### src/rtl/coord_scaler_if.sv
`default_nettype none
// ============================================================================
// Module      : coord_scaler_if
// Description : Request/result bundle for the coordinate scaler. The master
//               side issues a conversion request; the slave side returns the
//               scaled coordinates and status flags.
// Revision    : 1.0 - initial release
// ============================================================================
interface coord_scaler_if #(
   parameter int IN_W  = 11,
   parameter int OUT_W = 13
);
   logic             start;
   logic [IN_W-1:0]  x;
   logic [IN_W-1:0]  y;
   logic [IN_W-1:0]  t_width;
   logic [IN_W-1:0]  t_height;
   logic [OUT_W-1:0] cv_x;
   logic [OUT_W-1:0] cv_y;
   logic             busy;
   logic             done;
   logic             ovf_x;
   logic             ovf_y;
   logic             div0;

   modport master (
      output start, x, y, t_width, t_height,
      input  cv_x, cv_y, busy, done, ovf_x, ovf_y, div0
   );

   modport slave (
      input  start, x, y, t_width, t_height,
      output cv_x, cv_y, busy, done, ovf_x, ovf_y, div0
   );
endinterface
`default_nettype wire

### src/rtl/coord_scaler.sv
`default_nettype none
// ============================================================================
// Module      : coord_scaler
// Description : Maps a point (x, y) to a scaled coordinate pair relative to a
//               fixed centre: cv = |coord - centre| * SCALE / target. One
//               serial restoring divider is shared between the two axes, so a
//               conversion takes 2*PROD_W+2 cycles from the accepting edge.
//               Results saturate (magnitude or two's-complement form) and a
//               zero divisor forces the saturated value with div0 raised.
// Revision    : 1.0 - initial release
// ============================================================================
module coord_scaler #(
   parameter int IN_W       = 11,
   parameter int SCALE_W    = 10,
   parameter int OUT_W      = 13,
   parameter int CX         = 262,
   parameter int CY         = 262,
   parameter int SCALE_X    = 525,
   parameter int SCALE_Y    = 525,
   parameter int SIGNED_OUT = 0
) (
   input  logic         clk,
   input  logic         rst_n,
   coord_scaler_if.slave bus
);

   localparam int PROD_W  = IN_W + SCALE_W;
   localparam int c_CNT_W = $clog2(PROD_W);

   localparam logic [IN_W-1:0]    c_CX   = IN_W'(CX);
   localparam logic [IN_W-1:0]    c_CY   = IN_W'(CY);
   localparam logic [SCALE_W-1:0] c_SX   = SCALE_W'(SCALE_X);
   localparam logic [SCALE_W-1:0] c_SY   = SCALE_W'(SCALE_Y);
   localparam logic [c_CNT_W-1:0] c_LAST = c_CNT_W'(PROD_W - 1);

   // Largest magnitude representable on the output in the selected format.
   localparam logic [PROD_W-1:0] c_MAG_MAX = (SIGNED_OUT != 0)
      ? PROD_W'((64'd1 << (OUT_W - 1)) - 64'd1)
      : PROD_W'((64'd1 << OUT_W) - 64'd1);

   typedef enum logic [2:0] {
      S_IDLE  = 3'd0,
      S_PREP  = 3'd1,
      S_DIV_X = 3'd2,
      S_DIV_Y = 3'd3,
      S_DONE  = 3'd4
   } state_t;

   state_t r_state;
   state_t w_state_nx;

   // Operands captured when a request is accepted
   logic [IN_W-1:0]   r_x;
   logic [IN_W-1:0]   r_y;
   logic [IN_W-1:0]   r_tw;
   logic [IN_W-1:0]   r_th;

   // Per-axis sign and the y product parked while x is divided
   logic              r_neg_x;
   logic              r_neg_y;
   logic [PROD_W-1:0] r_prod_y;

   // Shared divider: r_dvd shifts the dividend out at the top while quotient
   // bits enter at the bottom, so after PROD_W steps it holds the quotient.
   logic [PROD_W-1:0]  r_dvd;
   logic [IN_W-1:0]    r_rem;
   logic [c_CNT_W-1:0] r_cnt;
   logic [PROD_W-1:0]  r_qx;

   // Result registers
   logic [OUT_W-1:0]  r_cv_x;
   logic [OUT_W-1:0]  r_cv_y;
   logic              r_ovf_x;
   logic              r_ovf_y;
   logic              r_div0;

   logic [IN_W-1:0]   w_d;
   logic [IN_W-1:0]   w_e;
   logic              w_neg_x;
   logic              w_neg_y;
   logic [PROD_W-1:0] w_prod_x;
   logic [PROD_W-1:0] w_prod_y;
   logic [IN_W-1:0]   w_divisor;
   logic [IN_W:0]     w_rem_sh;
   logic              w_ge;
   logic [IN_W-1:0]   w_rem_nx;
   logic [PROD_W-1:0] w_dvd_nx;
   logic              w_last;
   logic [OUT_W:0]    w_res_x;
   logic [OUT_W:0]    w_res_y;

   // Clamp a quotient to the output range, apply the axis sign in signed
   // mode, and report whether the value was clamped. A zero divisor always
   // yields the clamped maximum.
   function automatic logic [OUT_W:0] f_scale_out(
      input logic [PROD_W-1:0] q,
      input logic              neg,
      input logic              dz
   );
      logic              ovf;
      logic [PROD_W-1:0] mag;
      logic [OUT_W-1:0]  res;
      ovf = dz || (q > c_MAG_MAX);
      mag = ovf ? c_MAG_MAX : q;
      res = mag[OUT_W-1:0];
      if ((SIGNED_OUT != 0) && neg) begin
         res = -res;
      end
      return {ovf, res};
   endfunction

   // Centre offsets, signs and products from the captured coordinates
   always_comb begin
      w_neg_x  = (r_x < c_CX);
      w_neg_y  = (r_y < c_CY);
      w_d      = w_neg_x ? (c_CX - r_x) : (r_x - c_CX);
      w_e      = w_neg_y ? (c_CY - r_y) : (r_y - c_CY);
      w_prod_x = {{SCALE_W{1'b0}}, w_d} * {{IN_W{1'b0}}, c_SX};
      w_prod_y = {{SCALE_W{1'b0}}, w_e} * {{IN_W{1'b0}}, c_SY};
   end

   // One restoring-division step: shift in the next dividend bit, subtract
   // the divisor when it fits and record the resulting quotient bit.
   always_comb begin
      w_divisor = (r_state == S_DIV_Y) ? r_th : r_tw;
      w_rem_sh  = {r_rem, r_dvd[PROD_W-1]};
      w_ge      = (w_rem_sh >= {1'b0, w_divisor});
      w_rem_nx  = w_ge ? IN_W'(w_rem_sh - {1'b0, w_divisor}) : w_rem_sh[IN_W-1:0];
      w_dvd_nx  = {r_dvd[PROD_W-2:0], w_ge};
      w_last    = (r_cnt == c_LAST);
   end

   // Final per-axis results; the y quotient is taken from the last step
   always_comb begin
      w_res_x = f_scale_out(r_qx, r_neg_x, (r_tw == '0));
      w_res_y = f_scale_out(w_dvd_nx, r_neg_y, (r_th == '0));
   end

   // State register
   always_ff @(posedge clk or negedge rst_n) begin
      if (!rst_n) begin
         r_state <= S_IDLE;
      end else begin
         r_state <= w_state_nx;
      end
   end

   // Next-state logic: fixed sequence, each divide phase lasts PROD_W cycles
   always_comb begin
      w_state_nx = r_state;
      case (r_state)
         S_IDLE:  if (bus.start) w_state_nx = S_PREP;
         S_PREP:  w_state_nx = S_DIV_X;
         S_DIV_X: if (w_last) w_state_nx = S_DIV_Y;
         S_DIV_Y: if (w_last) w_state_nx = S_DONE;
         S_DONE:  w_state_nx = S_IDLE;
         default: w_state_nx = S_IDLE;
      endcase
   end

   // Operand capture, product preparation and the shared divider
   always_ff @(posedge clk or negedge rst_n) begin
      if (!rst_n) begin
         r_x      <= '0;
         r_y      <= '0;
         r_tw     <= '0;
         r_th     <= '0;
         r_neg_x  <= 1'b0;
         r_neg_y  <= 1'b0;
         r_prod_y <= '0;
         r_dvd    <= '0;
         r_rem    <= '0;
         r_cnt    <= '0;
         r_qx     <= '0;
      end else begin
         case (r_state)
            S_IDLE: begin
               if (bus.start) begin
                  r_x  <= bus.x;
                  r_y  <= bus.y;
                  r_tw <= bus.t_width;
                  r_th <= bus.t_height;
               end
            end
            S_PREP: begin
               r_neg_x  <= w_neg_x;
               r_neg_y  <= w_neg_y;
               r_dvd    <= w_prod_x;
               r_prod_y <= w_prod_y;
               r_rem    <= '0;
               r_cnt    <= '0;
            end
            S_DIV_X: begin
               if (w_last) begin
                  // x quotient complete: park it and restart on the y product
                  r_qx  <= w_dvd_nx;
                  r_dvd <= r_prod_y;
                  r_rem <= '0;
                  r_cnt <= '0;
               end else begin
                  r_dvd <= w_dvd_nx;
                  r_rem <= w_rem_nx;
                  r_cnt <= r_cnt + 1'b1;
               end
            end
            S_DIV_Y: begin
               r_dvd <= w_dvd_nx;
               r_rem <= w_rem_nx;
               r_cnt <= r_cnt + 1'b1;
            end
            default: begin
            end
         endcase
      end
   end

   // Result registers load on the last y step so they are valid with done
   always_ff @(posedge clk or negedge rst_n) begin
      if (!rst_n) begin
         r_cv_x  <= '0;
         r_cv_y  <= '0;
         r_ovf_x <= 1'b0;
         r_ovf_y <= 1'b0;
         r_div0  <= 1'b0;
      end else if ((r_state == S_DIV_Y) && w_last) begin
         r_cv_x  <= w_res_x[OUT_W-1:0];
         r_ovf_x <= w_res_x[OUT_W];
         r_cv_y  <= w_res_y[OUT_W-1:0];
         r_ovf_y <= w_res_y[OUT_W];
         r_div0  <= (r_tw == '0) || (r_th == '0);
      end
   end

   assign bus.busy  = (r_state != S_IDLE);
   assign bus.done  = (r_state == S_DONE);
   assign bus.cv_x  = r_cv_x;
   assign bus.cv_y  = r_cv_y;
   assign bus.ovf_x = r_ovf_x;
   assign bus.ovf_y = r_ovf_y;
   assign bus.div0  = r_div0;

endmodule
`default_nettype wire

### src/flat_wrapper.sv
// flat-port wrapper written by rule: the top's interface ports become plain ports
module coord_scaler_flat 
#(
   parameter int IN_W       = 11,
   parameter int SCALE_W    = 10,
   parameter int OUT_W      = 13,
   parameter int CX         = 262,
   parameter int CY         = 262,
   parameter int SCALE_X    = 525,
   parameter int SCALE_Y    = 525,
   parameter int SIGNED_OUT = 0
)
  (clk, rst_n, bus_start, bus_x, bus_y, bus_t_width, bus_t_height, bus_cv_x, bus_cv_y, bus_busy, bus_done, bus_ovf_x, bus_ovf_y, bus_div0);
  coord_scaler_if #(.IN_W(IN_W), .OUT_W(OUT_W)) bus_i ();
  input  logic clk;
  input  logic rst_n;
  input wire logic [$bits(bus_i.start)-1:0] bus_start;
  input wire logic [$bits(bus_i.x)-1:0] bus_x;
  input wire logic [$bits(bus_i.y)-1:0] bus_y;
  input wire logic [$bits(bus_i.t_width)-1:0] bus_t_width;
  input wire logic [$bits(bus_i.t_height)-1:0] bus_t_height;
  output wire logic [$bits(bus_i.cv_x)-1:0] bus_cv_x;
  output wire logic [$bits(bus_i.cv_y)-1:0] bus_cv_y;
  output wire logic [$bits(bus_i.busy)-1:0] bus_busy;
  output wire logic [$bits(bus_i.done)-1:0] bus_done;
  output wire logic [$bits(bus_i.ovf_x)-1:0] bus_ovf_x;
  output wire logic [$bits(bus_i.ovf_y)-1:0] bus_ovf_y;
  output wire logic [$bits(bus_i.div0)-1:0] bus_div0;
  assign bus_i.start = bus_start;
  assign bus_i.x = bus_x;
  assign bus_i.y = bus_y;
  assign bus_i.t_width = bus_t_width;
  assign bus_i.t_height = bus_t_height;
  assign bus_cv_x = bus_i.cv_x;
  assign bus_cv_y = bus_i.cv_y;
  assign bus_busy = bus_i.busy;
  assign bus_done = bus_i.done;
  assign bus_ovf_x = bus_i.ovf_x;
  assign bus_ovf_y = bus_i.ovf_y;
  assign bus_div0 = bus_i.div0;
  coord_scaler #(.IN_W(IN_W), .SCALE_W(SCALE_W), .OUT_W(OUT_W), .CX(CX), .CY(CY), .SCALE_X(SCALE_X), .SCALE_Y(SCALE_Y), .SIGNED_OUT(SIGNED_OUT)) u_core (.clk(clk), .rst_n(rst_n), .bus(bus_i));
endmodule
### config.mk
export PLATFORM = asap7
export DESIGN_NAME = coord_scaler_flat
export DESIGN_NICKNAME = d
export VERILOG_FILES = /design/src/rtl/coord_scaler_if.sv /design/src/rtl/coord_scaler.sv /design/src/flat_wrapper.sv
export SDC_FILE = /design/constraint.sdc
export NUM_CORES = 1
export LEC_CHECK = 0
export BUFFER_PORTS_ARGS = -buffer_cell BUFx4_ASAP7_75t_R
export CELL_PAD_IN_SITES_DETAIL_PLACEMENT = 1
export CELL_PAD_IN_SITES_GLOBAL_PLACEMENT = 1
export CORE_AREA = 1 1 19.8 20
export CORNER = TC
export CTS_CLUSTER_DIAMETER = 10
export DETAILED_ROUTE_END_ITERATION = 6
export DIE_AREA = 0 0 20.8 21
export PLACE_DENSITY_LB_ADDON = 0.25
export RECOVER_POWER = 25
export SLEW_MARGIN = 5
export SYNTH_ARGS = -nofsm -noshare
export SYNTH_HDL_FRONTEND = slang
export SYNTH_SLANG_ARGS = --single-unit
### constraint.sdc
# times in ps, capacitances in fF
create_clock -name clk -period 910 [get_ports clk]
set_clock_uncertainty 10 [all_clocks]
set_input_delay 136.5 -clock clk [delete_from_list [all_inputs] [get_ports clk]]
set_output_delay 136.5 -clock clk [all_outputs]
set_load 0.5 [all_outputs]
After elaboration in Yosys (flattened, before gate mapping) --
Index checks and enable logic that the tools add are counted.
Word-level totals: register bits after elaboration 155, latch bits 0, memory bits (writable) 0, bits in read-only memories 0, input port bits 47, output and inout bits 31, memories kept 0
Operators by class: add/subtract/negate cells 6, $mul 2, divide/modulo/power cells 0, $lt $le $gt $ge 5, equality and inequality tests 8, shift-type cells 0, multiplexer cells 16, bitwise logic cells 0, reduce and logical (&&, ||, !) cells 12
Operator list (number):
- 21-bit one-hot mux with 3 select lines | 1
- 11-bit two-way mux | 5
- 21-bit by 13-bit greater-than comparator with 1-bit output (second input constant) | 2
- 11-bit by 10-bit multiplier with 21-bit output (second input constant) | 2
- 11-bit one-hot mux with 3 select lines | 1
- 13-bit two-way mux | 2
- 11-bit zero test | 2
- 11-bit by 9-bit < comparator with 1-bit output (second input constant) | 2
- 11-bit by 9-bit subtractor with 11-bit output (second input constant) | 2
- 9-bit by 11-bit subtractor with 11-bit output (first input constant) | 2
- 21-bit two-way mux | 1
- 5-bit one-hot mux with 3 select lines | 1
- 12-bit by 11-bit greater-or-equal comparator with 1-bit output | 1
- 3-bit one-hot mux with 4 select lines | 1
- 11-bit subtractor | 1
- 3-bit two-way mux | 3
- 3-bit by 2-bit == test with 1-bit output (second input constant) | 2
- 3-bit nonzero test | 2
- 5-bit by 1-bit adder with 5-bit output (second input constant) | 1
- 5-bit == test (second input constant) | 1
- 5-bit two-way mux | 1
- 2-bit by 1-bit != test with 1-bit output (second input constant) | 2
- 2-bit AND reduction | 2
- 3-bit by 1-bit == test with 1-bit output (second input constant) | 1
- other kinds (6) | 8

Longest topological paths before layout --
Gate-level depths: netlist of run 1.
word-level depth 6, gate-level depth with buffers 23, gate-level depth less buffers 21

Worst setup path after synthesis of run 1 --
Ideal clock, no wire load.
kind register -> register, start point register u_core.r_x[5], end point register u_core.r_dvd[16], library setup time 25.8 ps, data arrival time 764.6 ps, required time 874.2 ps, path slack 109.6 ps, stages on the path, launching flop included 23, buffers on the path 2, period minus slack after synthesis 800.4 ps, cells stage by stage DFFASRHQNx1 -> BUFx2 -> AND5x2 -> AO21x1 -> BUFx2 -> AOI21x1 -> XNOR2x2 -> AND2x2 -> AO21x1 -> XNOR2x2 -> FAx1 -> AND2x2 -> OR2x2 -> AO32x1 -> OA211x2 -> MAJx2 -> MAJx2 -> MAJx2 -> MAJx2 -> AO21x1 -> XNOR2x2 -> OA211x2 -> AOI21x1
On the way: word-level cells in the longest chain between the ends 4, elaborated cells on any way between the ends 6, those cells by class add/sub: 2; mul: 1; order compare: 1; mux: 2
RTL lines:
- start, declared | RTL line coord_scaler.sv:53 | logic [IN_W-1:0] r_x;
- start signal, assigned | RTL line coord_scaler.sv:179 | r_x <= bus.x;
- 11-bit by 9-bit subtractor with 11-bit output, or another cell as far along | RTL line coord_scaler.sv:116 | w_d = w_neg_x ? (c_CX - r_x) : (r_x - c_CX);
- 11-bit two-way mux * | RTL line coord_scaler.sv:116
- 11-bit by 10-bit multiplier with 21-bit output * | RTL line coord_scaler.sv:118 | w_prod_x = {{SCALE_W{1'b0}}, w_d} * {{IN_W{1'b0}}, c_SX};
- 21-bit one-hot mux with 3 select lines * | RTL line coord_scaler.sv:176 | case (r_state)
- end signal, assigned | RTL line coord_scaler.sv:188 | r_dvd <= w_prod_x;
- end signal, assigned | RTL line coord_scaler.sv:197 | r_dvd <= r_prod_y;
- end signal, assigned | RTL line coord_scaler.sv:201 | r_dvd <= w_dvd_nx;
- end, declared | RTL line coord_scaler.sv:65 | logic [PROD_W-1:0] r_dvd;
Every way passes the cells marked *; elsewhere a longest branch is shown, timed or not. A chain may end at the register's enable or synchronous reset.

Final worst setup path of run 1 --
Same ends and word-level chain as after synthesis.

==> results of run 1 <==
## registers in the layout, summed over array words and instances, names as in the netlist, 11 cells and up
| signal | flops |
|---|---|
| u_core.bus.cv_x | 13 |
| u_core.bus.cv_y | 13 |
| u_core.r_dvd | 21 |
| u_core.r_prod_y | 20 |
| u_core.r_qx | 21 |
| u_core.r_rem | 11 |
| u_core.r_th | 11 |
| u_core.r_tw | 11 |
| u_core.r_x | 11 |
| u_core.r_y | 11 |
## metrics by stage
step	instances	area, µm²	util
after detailed placement	1543	187	0.529
after global placement	1543	187	0.529
after floorplan	1391	180	-
after CTS	1575	193	0.544
after global routing	1575	192	0.543
final	1575	192	0.543
## path summary, 6_finish.rpt
| kind | end | slack [ps] | depth (start not counted) |
|---|---|---|---|
| setup / recovery | u_core.r_dvd[16] | 43 | 20 |
| hold reg to reg | u_core.bus.cv_x[1] | 44 | 1 |
| min in group asynchronous | u_core.bus.cv_x[0] | 68 | 1 |
| setup reg to reg | u_core.r_dvd[16] | 43 | 20 |
| max in group asynchronous | u_core.r_y[1] | 515 | 2 |
| hold / removal | u_core.bus.cv_x[1] | 44 | 1 |
## per-layer routing
layer / global-route usage / part of all wire / vias to the layer above
M1: - / - / 4465
M2: 0.240 / 0.40 / 6874
M3: 0.214 / 0.51 / 448
M4: 0.0217 / 0.062 / 60
M5: 0.0194 / 0.018 / 0
M6: 0 / 0 / 0
M7: 0 / 0 / -
## area by class of cell
| class | instances | area, µm² | area share |
|---|---|---|---|
| Clock buffer | 24 | 4.45 | 0.0231 |
| Clock inverter | 8 | 0.700 | 0.00364 |
| Inverter | 106 | 4.69 | 0.0244 |
| Multi-Input combinational cell | 899 | 104 | 0.543 |
| Sequential cell | 154 | 58.4 | 0.303 |
| Tap cell | 140 | 4.08 | 0.0212 |
| Tie cell | 154 | 6.74 | 0.0350 |
| Timing Repair Buffer | 90 | 8.95 | 0.0465 |
## kinds of logic (layout without fill, tap and decap cells)
family          after synthesis  count (layout)
compound gates              366             366
simple gates                363             363
buf+inv                     184             228
flops                       154             154
xor+xnor                    118             118
fa+ha+maj                    52              52
other cells                   1             154
## critical path, cell delays in order, from the launching register on
cell	delay [ps]
DFFASRHQNx1_ASAP7_75t_R	90
AND5x2_ASAP7_75t_R	66
AO21x1_ASAP7_75t_R	44
AO21x1_ASAP7_75t_R	38
AO21x1_ASAP7_75t_R	47
NOR2x1_ASAP7_75t_R	26
AO21x1_ASAP7_75t_R	26
XNOR2x2_ASAP7_75t_R	30
FAx1_ASAP7_75t_R	101
AND2x2_ASAP7_75t_R	46
OR2x2_ASAP7_75t_R	23
AO32x1_ASAP7_75t_R	28
OA211x2_ASAP7_75t_R	39
MAJx2_ASAP7_75t_R	31
MAJx2_ASAP7_75t_R	31
MAJx2_ASAP7_75t_R	29
MAJx2_ASAP7_75t_R	31
AO21x1_ASAP7_75t_R	27
XNOR2x2_ASAP7_75t_R	27
OA211x2_ASAP7_75t_R	32
AOI21x1_ASAP7_75t_R	14
## cells in the final DEF, fill, tap and decap left out, types with 15 or more instances in the layout
master,n
MAJx2_ASAP7_75t_R,29
AND2x2_ASAP7_75t_R,80
BUFx4_ASAP7_75t_R,77
OA211x2_ASAP7_75t_R,25
AND3x1_ASAP7_75t_R,37
OA21x2_ASAP7_75t_R,39
XOR2x2_ASAP7_75t_R,21
AO32x1_ASAP7_75t_R,15
NOR2x1_ASAP7_75t_R,81
INVx1_ASAP7_75t_R,103
NAND2x1_ASAP7_75t_R,47
OAI22x1_ASAP7_75t_R,18
AO21x1_ASAP7_75t_R,116
OAI21x1_ASAP7_75t_R,18
FAx1_ASAP7_75t_R,23
XNOR2x2_ASAP7_75t_R,96
AOI22x1_ASAP7_75t_R,32
DFFASRHQNx1_ASAP7_75t_R,154
OR3x1_ASAP7_75t_R,32
AOI21x1_ASAP7_75t_R,47
AND4x1_ASAP7_75t_R,28
OR2x2_ASAP7_75t_R,25
BUFx10_ASAP7_75t_R,18
TIEHIx1_ASAP7_75t_R,154
==> results by stage, run 1 <==
Placed design:
- During placement, the flow inserted port buffers numbering 77.
- The worst slack at placement is a little over 50 ps.
- The HPWL after detailed placement is around 2.7 mm.
- The global placer's final weighted congestion is about 0.58.

Clocking:
- In this run, CTS created clock tree buffers numbering 17.
- Clock tree synthesis selected as its root buffer the cell BUFx4_ASAP7_75t_R.
- The maximum level of the CTS H-tree is 4.
- The number of gates resized after cts is 0.
- After clock tree synthesis, the clock-pin slew on the worst setup and hold paths is between 15 and 20 ps.
- The maximum number of buffers from clock root to sink is 2.
- The clock latency on the worst-skew pair is 87 ps.
- The clock net in this run drives a total of between 150 and 200 sinks.
- The TritonCTS clock tree is done.
- The number of hold-repair buffers added at the cts stage is 0.
- The total setup buffers inserted after CTS is 0.

GRT:
- The first-pass GRT wire length is slightly below 6 mm.
- Across every metal layer, demand over resource in global routing totals 0.102.
- For this run the aggregate overflow at the end of global routing stands at 0.
- The number of global-route vias before repair is about 11000.
- Entering global routing, the biggest net connects around 110 pins.

Yosys:
- The compound-gate portion of the synthesized area is 0.251.
- The number of instances in the synthesized netlist is approximately 1200.
- The area share of and/or/nand/nor cells after synthesis is 0.193.
- By count the netlist is led by DFFASRHQNx1_ASAP7_75t_R, AO21x1_ASAP7_75t_R, INVx1_ASAP7_75t_R.
- The post-synthesis sequential area ratio is 0.336.
- Sorting the synthesized cells by area gives the leading types as DFFASRHQNx1_ASAP7_75t_R, XNOR2x2_ASAP7_75t_R, AO21x1_ASAP7_75t_R, NOR2x1_ASAP7_75t_R, AND2x2_ASAP7_75t_R.
- Of the total synthesized cell area, the portion taken by full adders, half adders and majority gates is 0.0489.
- The prevailing post-synth register cell is DFFASRHQNx1_ASAP7_75t_R.
- The number of different library cells used by synthesis comes to just under 50.
- The XOR/XNOR share of the synthesized area is 0.109.
- The most common cell in the netlist is DFFASRHQNx1_ASAP7_75t_R.
- By area, the combinational part of the netlist is dominated by compound AO/OA/AOI/OAI gates.
- The post-synth design cell area is 174 µm².
- The post-synthesis register bit count is ~150.
- The share of synthesized area in the top cell type comes to 0.336.
- The average footprint of a synthesized cell is between 0.1 and 0.15 µm².
- The cell type with the highest aggregate area in the netlist is DFFASRHQNx1_ASAP7_75t_R.
- For this run, the number of Yosys warnings is 1.
- For this run, asynchronously set or reset flops after synthesis account for 1.00.

Floorplan:
- The die span in x is about 21 µm.
- The row count is 70.
- The die area is around 440 µm².
- The chip height is 21 µm.
- The floorplan step defined a core boundary enclosing ~350 µm².
- The effective utilization at floorplan is 0.490.
- The number of top-level design ports is 78.

Route:
- The average wire length per cell after detail routing is approximately 2.3 µm.
- After detailed routing, the number of remaining DRC violations is 0.
- The initial detailed-routing violation count is between 300 and 400.
- The post-route M2 wirelength is about 1.5 mm.
- The routed design uses about 220 µm of M4 wire.
- The number of vias per cell is roughly 7.5.
- The detailed-routed wire length on M3 is 1.85 mm.
- For this run, the detailed router's first-pass iteration total came to 4.
- Summed over all layers, the routed wires come to around 3.6 mm.
- The total number of vias is approximately 12000.
- In this run the remaining antenna-violating nets after routing total 0.

Setup path:
- Of all nets on the critical path, the largest fanout is 9.
- The start point of the critical path is u_core.r_x[5].
- STA classifies the critical path endpoint as a flip-flop.
- At the worst endpoint, the required time is around 960 ps.
- The worst setup path is launched from a flip-flop.
- The setup path with the least slack is of type reg -> reg.
- The endpoint arrival time on the critical path is ~900 ps.
- The worst reg2reg path startpoint is u_core.r_x[5].

Timing:
- The routed design could run at a clock period as short as 867 ps.
- The final critical-path setup slack is 43.2 ps.
- Setup violations remaining at the end of the flow were counted as 0.
- Setup repair after global routing left no endpoint under its margin.
- The share of the cycle needed by the critical path after routing is 0.953.
- The final hold slack is 44.4 ps.
- The final-report hold violation count is 0.
- The number of pins with negative max-slew slack in the final report is about 110.
- After routing, the total negative slack on setup checks comes to 0 ps.
- The measured slew at the worst slew-check pin is around 520 ps.
- Measured against its own limit, the worst slew margin works out to -0.629.
- Derived from the worst setup path, the maximum achievable clock frequency is approximately 1200 MHz.

Outcome:
- The final reports fail on capacitance limit, slew limit.
- The run finished, with violations left.

Finish:
- Of the cells placed in the final design, the portion with a size suffix greater than 1 is 0.336.
- The relative area change from synthesis to final layout is 10.8%.
- For this run, the post-layout net count is 1492.
- 0 antenna diodes ended up in the layout.
- The fill cell instance count of the final layout is around 2400.

Run:
- The max-capacitance violation count is 1.

Worst hold path:
- The worst hold path begins at u_core.r_qx[1].
- The min-delay analysis places its worst path in the category reg -> reg.
Power of run 1 is not shown: default switching activity piles up to over one toggle a cycle in this logic, so the estimate is an artifact.
==> inputs of run 2 (changes only) <==
--- a/config.mk
+++ b/config.mk
@@ -8,11 +8,11 @@
 export BUFFER_PORTS_ARGS = -buffer_cell BUFx4_ASAP7_75t_R
 export CELL_PAD_IN_SITES_DETAIL_PLACEMENT = 1
 export CELL_PAD_IN_SITES_GLOBAL_PLACEMENT = 1
-export CORE_AREA = 1 1 19.8 20
+export CORE_AREA = 1 1 20.6 20.8
 export CORNER = TC
 export CTS_CLUSTER_DIAMETER = 10
 export DETAILED_ROUTE_END_ITERATION = 6
-export DIE_AREA = 0 0 20.8 21
+export DIE_AREA = 0 0 21.6 21.8
 export PLACE_DENSITY_LB_ADDON = 0.25
 export RECOVER_POWER = 25
 export SLEW_MARGIN = 5
==> constraint.sdc (replaced) <==
# times in ps, capacitances in fF
create_clock -name clk -period 715 [get_ports clk]
set_clock_uncertainty 10 [all_clocks]
set_input_delay 107.25 -clock clk [delete_from_list [all_inputs] [get_ports clk]]
set_output_delay 107.25 -clock clk [all_outputs]
set_load 0.5 [all_outputs]
==> run 2 against run 1 <==
  * The flow finishes with violations (capacitance limit, slew limit, setup timing)
  * Highest routed layer unchanged
  * Largest cell class unchanged
  * Sequential cell count is the same
  * Critical path depth is 1 higher
  * Routed wire length is 4.0% higher
  * Register-to-register slack got worse by 59 ps
  * Cell count increased by 7.4%
  * Fmax rose by 19%
  * Critical path type unchanged
  * Sequential share of layout area decreased by 1.6 points
  * Count of clock-buffer cells in the layout up 1
  * Worst hold slack got worse by 8.9 ps
==> results by stage, run 2 (synthesized netlist as in run 1, its figures left out) <==
Finish:
- The relative area change from synthesis to final layout is 16.9% (was 10.8%).
- The final net count is 1602 (was 1492).
- Registers with the most flip-flops: u_core.r_dvd (21), u_core.r_qx (21), u_core.r_prod_y (20) (unchanged).
- The antenna diode count is 0 (unchanged).
- Most frequent cells in the layout: DFFASRHQNx1_ASAP7_75t_R, TIEHIx1_ASAP7_75t_R, BUFx3_ASAP7_75t_R (was DFFASRHQNx1_ASAP7_75t_R, TIEHIx1_ASAP7_75t_R, AO21x1_ASAP7_75t_R).
- The share of cells above drive strength 1 was 0.385 (was 0.336).

Route:
- The number of vias per cell came to 7.26 (was 7.52).
- The initial detailed-routing violation count is 306 (was 310).
- The detailed-route DRC error count was 0 (unchanged).
- The total routed wirelength was 3.73 mm (was 3.59 mm).
- The number of nets still failing antenna checks after routing came to 0 (unchanged).
- The number of iterations in the first detailed-routing pass came to 5 (was 4).
- The total number of vias came to 12300 (was 11800).
- The average wire length per cell after detail routing is 2.21 µm (was 2.28 µm).

Clocking:
- The maximum number of buffers from clock root to sink is 2 (unchanged).
- The maximum level of the CTS H-tree is 4 (unchanged).
- The clock tree root buffer cell is BUFx4_ASAP7_75t_R (unchanged).
- The number of sinks handled by clock tree synthesis is 154 (unchanged).
- The total CTS buffers is 17 (unchanged).
- The TritonCTS clock tree is done (unchanged).
- The clock latency on the worst-skew pair was 88 ps (was 87 ps).
- The clock input transition at the sequential cells of the worst setup and hold paths is 17 ps (about the same).

Placed design:
- The worst slack at placement is -8.57 ps (was 50.6 ps).
- The HPWL after detailed placement was 2.92 mm (was 2.73 mm).
- The count of buffers from port buffering was 77 (unchanged).
- The global placer's final weighted congestion is 0.559 (was 0.579).

Setup path:
- The kind of launch point of the worst setup path is a flip-flop (unchanged).
- The maximum fanout encountered on the critical timing path is 5 (was 9).
- Critical path cell sequence: AND5x2 > BUFx6f > AND4x1 > OA31x2 > AO21x1 > BUFx3 > OR3x1 > OA21x2 > XNOR2x2 > FAx1 > AO21x1 > AO32x1 > OA211x2 > MAJx2 > MAJx2 > MAJx2 > MAJx2 > AO21x1 > XNOR2x2 > OA211x2 > AOI21x1 (was AND5x2 > AO21x1 > AO21x1 > AO21x1 > NOR2x1 > AO21x1 > XNOR2x2 > FAx1 > AND2x2 > OR2x2 > AO32x1 > OA211x2 > MAJx2 > MAJx2 > MAJx2 > MAJx2 > AO21x1 > XNOR2x2 > OA211x2 > AOI21x1).
- The maximum cell stage delay along the critical path is 62 ps (was 101 ps).
- The cell occurring most often along the worst timing path is MAJx2_ASAP7_75t_R (was AO21x1_ASAP7_75t_R).
- The category of the critical setup timing path is reg -> reg (unchanged).
- The count of buffer and inverter cells on the critical path came to 2 (was 0).
- The endpoint arrival time on the critical path is 782 ps (was 918 ps).
- The type of element capturing the critical path is a flip-flop (unchanged).
- The data required time at the worst endpoint was 767 ps (was 961 ps).
- The cell type group with the largest total delay on the critical path is compound AO/OA/AOI/OAI gates (unchanged).
- The worst-path cell with the longest stage delay was DFFASRHQNx1_ASAP7_75t_R (was FAx1_ASAP7_75t_R).

Timing:
- The max-slew headroom at the worst pin is -0.552 (was -0.629).
- Setup repair after global routing missed its margin: true (was false).
- The highest achievable clock rate came to 1370 MHz (was 1150 MHz).
- The final-report hold violation count came to 0 (unchanged).
- The number of pins with negative max-slew slack in the final report is 108 (was 113).
- The final count of negative-setup-slack endpoints was 5 (was 0).
- The share of the cycle needed by the critical path after routing is 1.02 (was 0.953).
- The final total negative setup slack is -44.7 ps (was 0 ps).
- The measured slew at the worst slew-check pin was 497 ps (was 521 ps).
- The time the worst path needs with I/O delays and setup is 731 ps (was 867 ps).
- The final critical-path setup slack is -15.9 ps (was 43.2 ps).

Floorplan:
- The die span in x is 21.6 µm (was 20.8 µm).
- The chip height is 21.8 µm (was 21 µm).
- The number of top-level design ports was 78 (unchanged).
- The effective utilization at floorplan is 0.451 (was 0.490).
- The row count is 73 (was 70).
- The core region area is 385 µm² (was 354 µm²).
- The die area was 471 µm² (was 437 µm²).

GRT:
- The largest net degree at the start of global routing is 108 (was 113).
- The global router's overall resource usage is 0.0970 (was 0.102).
- The first-pass GRT wire length is 5.93 mm (was 5.76 mm).
- The global-route congestion overflow total is 0 (unchanged).
- The number of global-route vias before repair is 11400 (about the same).

Run:
- The max-capacitance violation count is 1 (unchanged).

Outcome:
- Outcome: finished with violations (unchanged).
- Failing checks: capacitance limit, slew limit, setup timing (was capacitance limit, slew limit).

Worst hold path:
- The class of the worst hold path was in -> reg (was reg -> reg).
[run 2: stage by stage]
stage | hold slack [ps] | instance area (µm²) | util | instances
detailed placement | 47.4 | 196 | 0.509 | 1641
global route | 28.9 | 203 | 0.527 | 1691
floorplan | 45.0 | 181 | - | 1391
global placement | 46.9 | 196 | 0.509 | 1641
CTS | 23.0 | 202 | 0.524 | 1676
finish | 35.5 | 203 | 0.527 | 1691
[run 2: path summary, 6_finish.rpt]
kind | start | endpoint | slack [ps] | cells after the start
max in group asynchronous | rst_n | u_core.r_x[7] | 353 | 2
min in group asynchronous | rst_n | u_core.r_rem[6] | 44 | 1
worst max register to register | u_core.r_x[5] | u_core.r_dvd[16] | -16 | 21
worst min register to register | u_core.r_qx[8] | u_core.bus.cv_x[8] | 44 | 1
worst min-delay path | bus_t_width[9] | u_core.r_tw[9] | 35 | 2
worst max-delay path | u_core.r_x[5] | u_core.r_dvd[16] | -16 | 21
[run 2: final cells by class]
class,count,area [µm²]
flip-flops and latches,154,58.4
clock buffers,25,4.55
tie cells,154,6.74
fillers,2642,182
repair buffers,200,18.9
multi-input cells,899,105
well taps,146,4.26
inverters,106,4.72
clock inverters,7,0.846
[run 2: repair_timing]
item,4_1_cts,5_1_grt
gates resized for setup,1,3
hold buffers,0,0
endpoints found under the setup margin,5,13
setup buffers,3,15
pin swaps,13,11
[run 2: worst register-to-register path: cells and delay by family, from the launching register on]
kind,cells,stage delay [ps]
compound gates,9,248
fa+ha+maj,5,172
simple gates,3,101
xor+xnor,2,64
flops,1,62
buf+inv,2,48
[run 2: layer usage]
metal	vias up	track usage	routed length, µm
M7	-	0	0
M6	0	0	0
M5	0	0.0187	66
M4	72	0.0196	228
M3	497	0.197	1900
M2	7026	0.239	1540
M1	4686	-	-
Power of run 2 is left out for the same reason.
==> inputs of run 3 (changes only) <==
--- a/config.mk
+++ b/config.mk
@@ -15,6 +15,7 @@
 export DIE_AREA = 0 0 21.6 21.8
 export PLACE_DENSITY_LB_ADDON = 0.25
 export RECOVER_POWER = 25
+export REMOVE_ABC_BUFFERS = 1
 export SLEW_MARGIN = 5
 export SYNTH_ARGS = -nofsm -noshare
 export SYNTH_HDL_FRONTEND = slang
==> constraint.sdc (replaced) <==
# times in ps, capacitances in fF
create_clock -name clk -period 715 [get_ports clk]
set_clock_uncertainty 10 [all_clocks]
set_input_delay 107.25 -clock clk [delete_from_list [all_inputs] [get_ports clk]]
set_output_delay 107.25 -clock clk [all_outputs]
set_load 5 [all_outputs]
==> run 3 against run 2 <==
  * The flow finishes with violations (capacitance limit, slew limit)
  * Fmax is 2.7% higher
  * Critical path depth stayed put
  * Via count is 0.68% higher
  * Non-clock buffer count is 10 higher
  * Count of clock-buffer cells in the layout is 1 lower
  * Worst hold slack worse by 0.58 ps
  * Routed wire length is 0.24% higher
  * Utilization is 0.45 points higher
  * Cell count is 0.59% higher
  * Design area is 0.85% higher
  * Register-to-register slack better by 20 ps
  * Critical path type unchanged
  * Critical endpoint unchanged
  * Largest cell class unchanged
==> results by stage, run 3 (synthesized netlist as in run 1, its figures left out) <==
Outcome:
- Outcome: finished with violations (unchanged).
- Failing checks: capacitance limit, slew limit (was capacitance limit, slew limit, setup timing).

Floorplan:
- The die area was 471 µm² (unchanged).
- The effective utilization at floorplan is 0.451 (unchanged).
- The number of top-level design ports came to 78 (unchanged).
- The core region area is 385 µm² (unchanged).
- The die span in x is 21.6 µm (unchanged).
- The row count is 73 (unchanged).
- The chip height is 21.8 µm (unchanged).

Timing:
- Setup repair after global routing missed its margin: true (unchanged).
- The max-slew headroom at the worst pin is -0.574 (was -0.552).
- The final count of negative-setup-slack endpoints came to 0 (was 5).
- The number of pins with negative max-slew slack in the final report is 109 (was 108).
- The share of the cycle needed by the critical path after routing is 0.995 (was 1.02).
- The final-report hold violation count came to 0 (unchanged).
- The time the worst path needs with I/O delays and setup is 711 ps (was 731 ps).
- The measured slew at the worst slew-check pin was 504 ps (was 497 ps).
- The highest achievable clock rate is 1410 MHz (was 1370 MHz).
- The final critical-path setup slack is 3.68 ps (was -15.9 ps).

Clocking:
- The TritonCTS clock tree is done (unchanged).
- The clock input transition at the sequential cells of the worst setup and hold paths was 18 ps (was 17 ps).
- The clock latency on the worst-skew pair is 90 ps (was 88 ps).
- The total CTS buffers is 17 (unchanged).
- The clock tree root buffer cell is BUFx4_ASAP7_75t_R (unchanged).
- The number of sinks handled by clock tree synthesis is 154 (unchanged).
- The maximum number of buffers from clock root to sink is 2 (unchanged).
- The maximum level of the CTS H-tree is 4 (unchanged).

GRT:
- The number of global-route vias before repair is 11700 (was 11400).
- The first-pass GRT wire length was 5.95 mm (was 5.93 mm).
- The global router's overall resource usage is 0.0970 (about the same).
- The largest net degree at the start of global routing was 109 (was 108).
- The global-route congestion overflow total came to 0 (unchanged).

Finish:
- The relative area change from synthesis to final layout is 17.9% (was 16.9%).
- Registers with the most flip-flops: u_core.r_dvd (21), u_core.r_qx (21), u_core.r_prod_y (20) (unchanged).
- Most frequent cells in the layout: DFFASRHQNx1_ASAP7_75t_R, TIEHIx1_ASAP7_75t_R, BUFx3_ASAP7_75t_R (unchanged).
- The final net count is 1612 (was 1602).
- The antenna diode count is 0 (unchanged).
- The share of cells above drive strength 1 was 0.392 (was 0.385).

Route:
- The initial detailed-routing violation count is 320 (was 306).
- The total number of vias is 12400 (was 12300).
- The average wire length per cell after detail routing is 2.20 µm (was 2.21 µm).
- The number of iterations in the first detailed-routing pass was 4 (was 5).
- The detailed-route DRC error count is 0 (unchanged).
- The number of vias per cell is 7.27 (was 7.26).
- The number of nets still failing antenna checks after routing is 0 (unchanged).
- The total routed wirelength is 3.74 mm (was 3.73 mm).

Worst hold path:
- The source of the worst hold timing path is bus_x[0] (was bus_t_width[9]).
- The capture endpoint of the worst hold path was u_core.r_x[0] (was u_core.r_tw[9]).
- The depth of the worst hold-timing path is 2 (unchanged).
- The class of the worst hold path is in -> reg (unchanged).

Setup path:
- The maximum fanout encountered on the critical timing path is 6 (was 5).
- The endpoint arrival time on the critical path is 767 ps (was 782 ps).
- The type of element capturing the critical path is a flip-flop (unchanged).
- The worst reg2reg path startpoint is u_core.r_x[6] (was u_core.r_x[5]).
- The register-to-register path setup slack is 4 ps (was -16 ps).
- The end of the worst register-to-register path is u_core.r_dvd[16] (unchanged).
- The category of the critical setup timing path is reg -> reg (unchanged).
- The worst-case reg-to-reg path depth was 21 (unchanged).
- The kind of launch point of the worst setup path is a flip-flop (unchanged).
- The data required time at the worst endpoint is 771 ps (was 767 ps).

Run:
- The max-capacitance violation count was 1 (unchanged).

Placed design:
- The global placer's final weighted congestion was 0.566 (was 0.559).
- The count of buffers from port buffering was 77 (unchanged).
- The HPWL after detailed placement was 2.85 mm (was 2.92 mm).
- The worst slack at placement came to -16.1 ps (was -8.57 ps).
==> run 3: area by class of cell <==
cell class              count  area [µm²]
clock buffers              24        4.61
clock inverters             8        1.47
fillers                  2650         181
inverters                 106        4.69
multi-input cells         899         105
flip-flops and latches    154        58.4
well taps                 146        4.26
tie cells                 154        6.74
repair buffers            210        19.7
==> run 3: metrics by stage <==
stage | instance area, µm² | std cells | hold slack [ps] | setup TNS, ps | utilization
6_report | 205 | 1701 | 34.9 | 0 | 0.531
5_1_grt | 205 | 1701 | 27.7 | -61.2 | 0.531
4_1_cts | 204 | 1689 | 22.2 | -20.1 | 0.529
3_5_place_dp | 197 | 1655 | 47.0 | -44.4 | 0.512
3_3_place_gp | 197 | 1655 | 46.3 | -11.4 | 0.512
2_1_floorplan | 174 | 1313 | 45.0 | -1150 | -
==> run 3: metal layers <==
layer / GRT usage / routed length, µm
M7: 0 / 0
M5: 0.0168 / 60
M2: 0.219 / 1460
M3: 0.212 / 2020
M4: 0.0223 / 204
M6: 0 / 0
==> run 3: critical path: stages, from the launching register on <==
cell                     delay (ps)
DFFASRHQNx1_ASAP7_75t_R          63
AND5x2_ASAP7_75t_R               53
BUFx6f_ASAP7_75t_R               23
NOR3x2_ASAP7_75t_R               14
OR3x1_ASAP7_75t_R                36
AND2x4_ASAP7_75t_R               24
NOR2x1_ASAP7_75t_R               12
AO21x1_ASAP7_75t_R               21
XNOR2x2_ASAP7_75t_R              37
FAx1_ASAP7_75t_R                 58
BUFx3_ASAP7_75t_R                32
AO21x1_ASAP7_75t_R               21
AO32x1_ASAP7_75t_R               30
OA211x2_ASAP7_75t_R              38
MAJx2_ASAP7_75t_R                29
MAJx2_ASAP7_75t_R                27
MAJx2_ASAP7_75t_R                27
MAJx2_ASAP7_75t_R                31
AO21x1_ASAP7_75t_R               26
XNOR2x2_ASAP7_75t_R              27
OA211x2_ASAP7_75t_R              32
AOI21x1_ASAP7_75t_R              14
==> run 3: worst max path at each step <==
| stage | slack, ps | endpoint | from |
|---|---|---|---|
| detailed placement | -16 | u_core.r_dvd[16] | u_core.r_x[6] |
| global placement | -8 | u_core.r_dvd[16] | u_core.r_x[6] |
| floorplan | -149 | u_core.r_dvd[16] | u_core.r_x[3] |
| CTS | -7 | u_core.r_dvd[16] | u_core.r_x[3] |
| global route | -16 | u_core.r_dvd[16] | u_core.r_x[1] |
| finish | 4 | u_core.r_dvd[16] | u_core.r_x[6] |
==> run 3: repair_timing <==
| action | CTS | global route |
|---|---|---|
| gates resized for setup | 5 | 4 |
| endpoints found under the hold margin | 0 | 0 |
| setup buffers | 2 | 13 |
| endpoints found under the setup margin | 5 | 10 |
| pin swaps | 12 | 30 |
| gates cloned | 0 | 0 |
| hold buffers | 0 | 0 |
Power of run 3 is left out for the same reason.
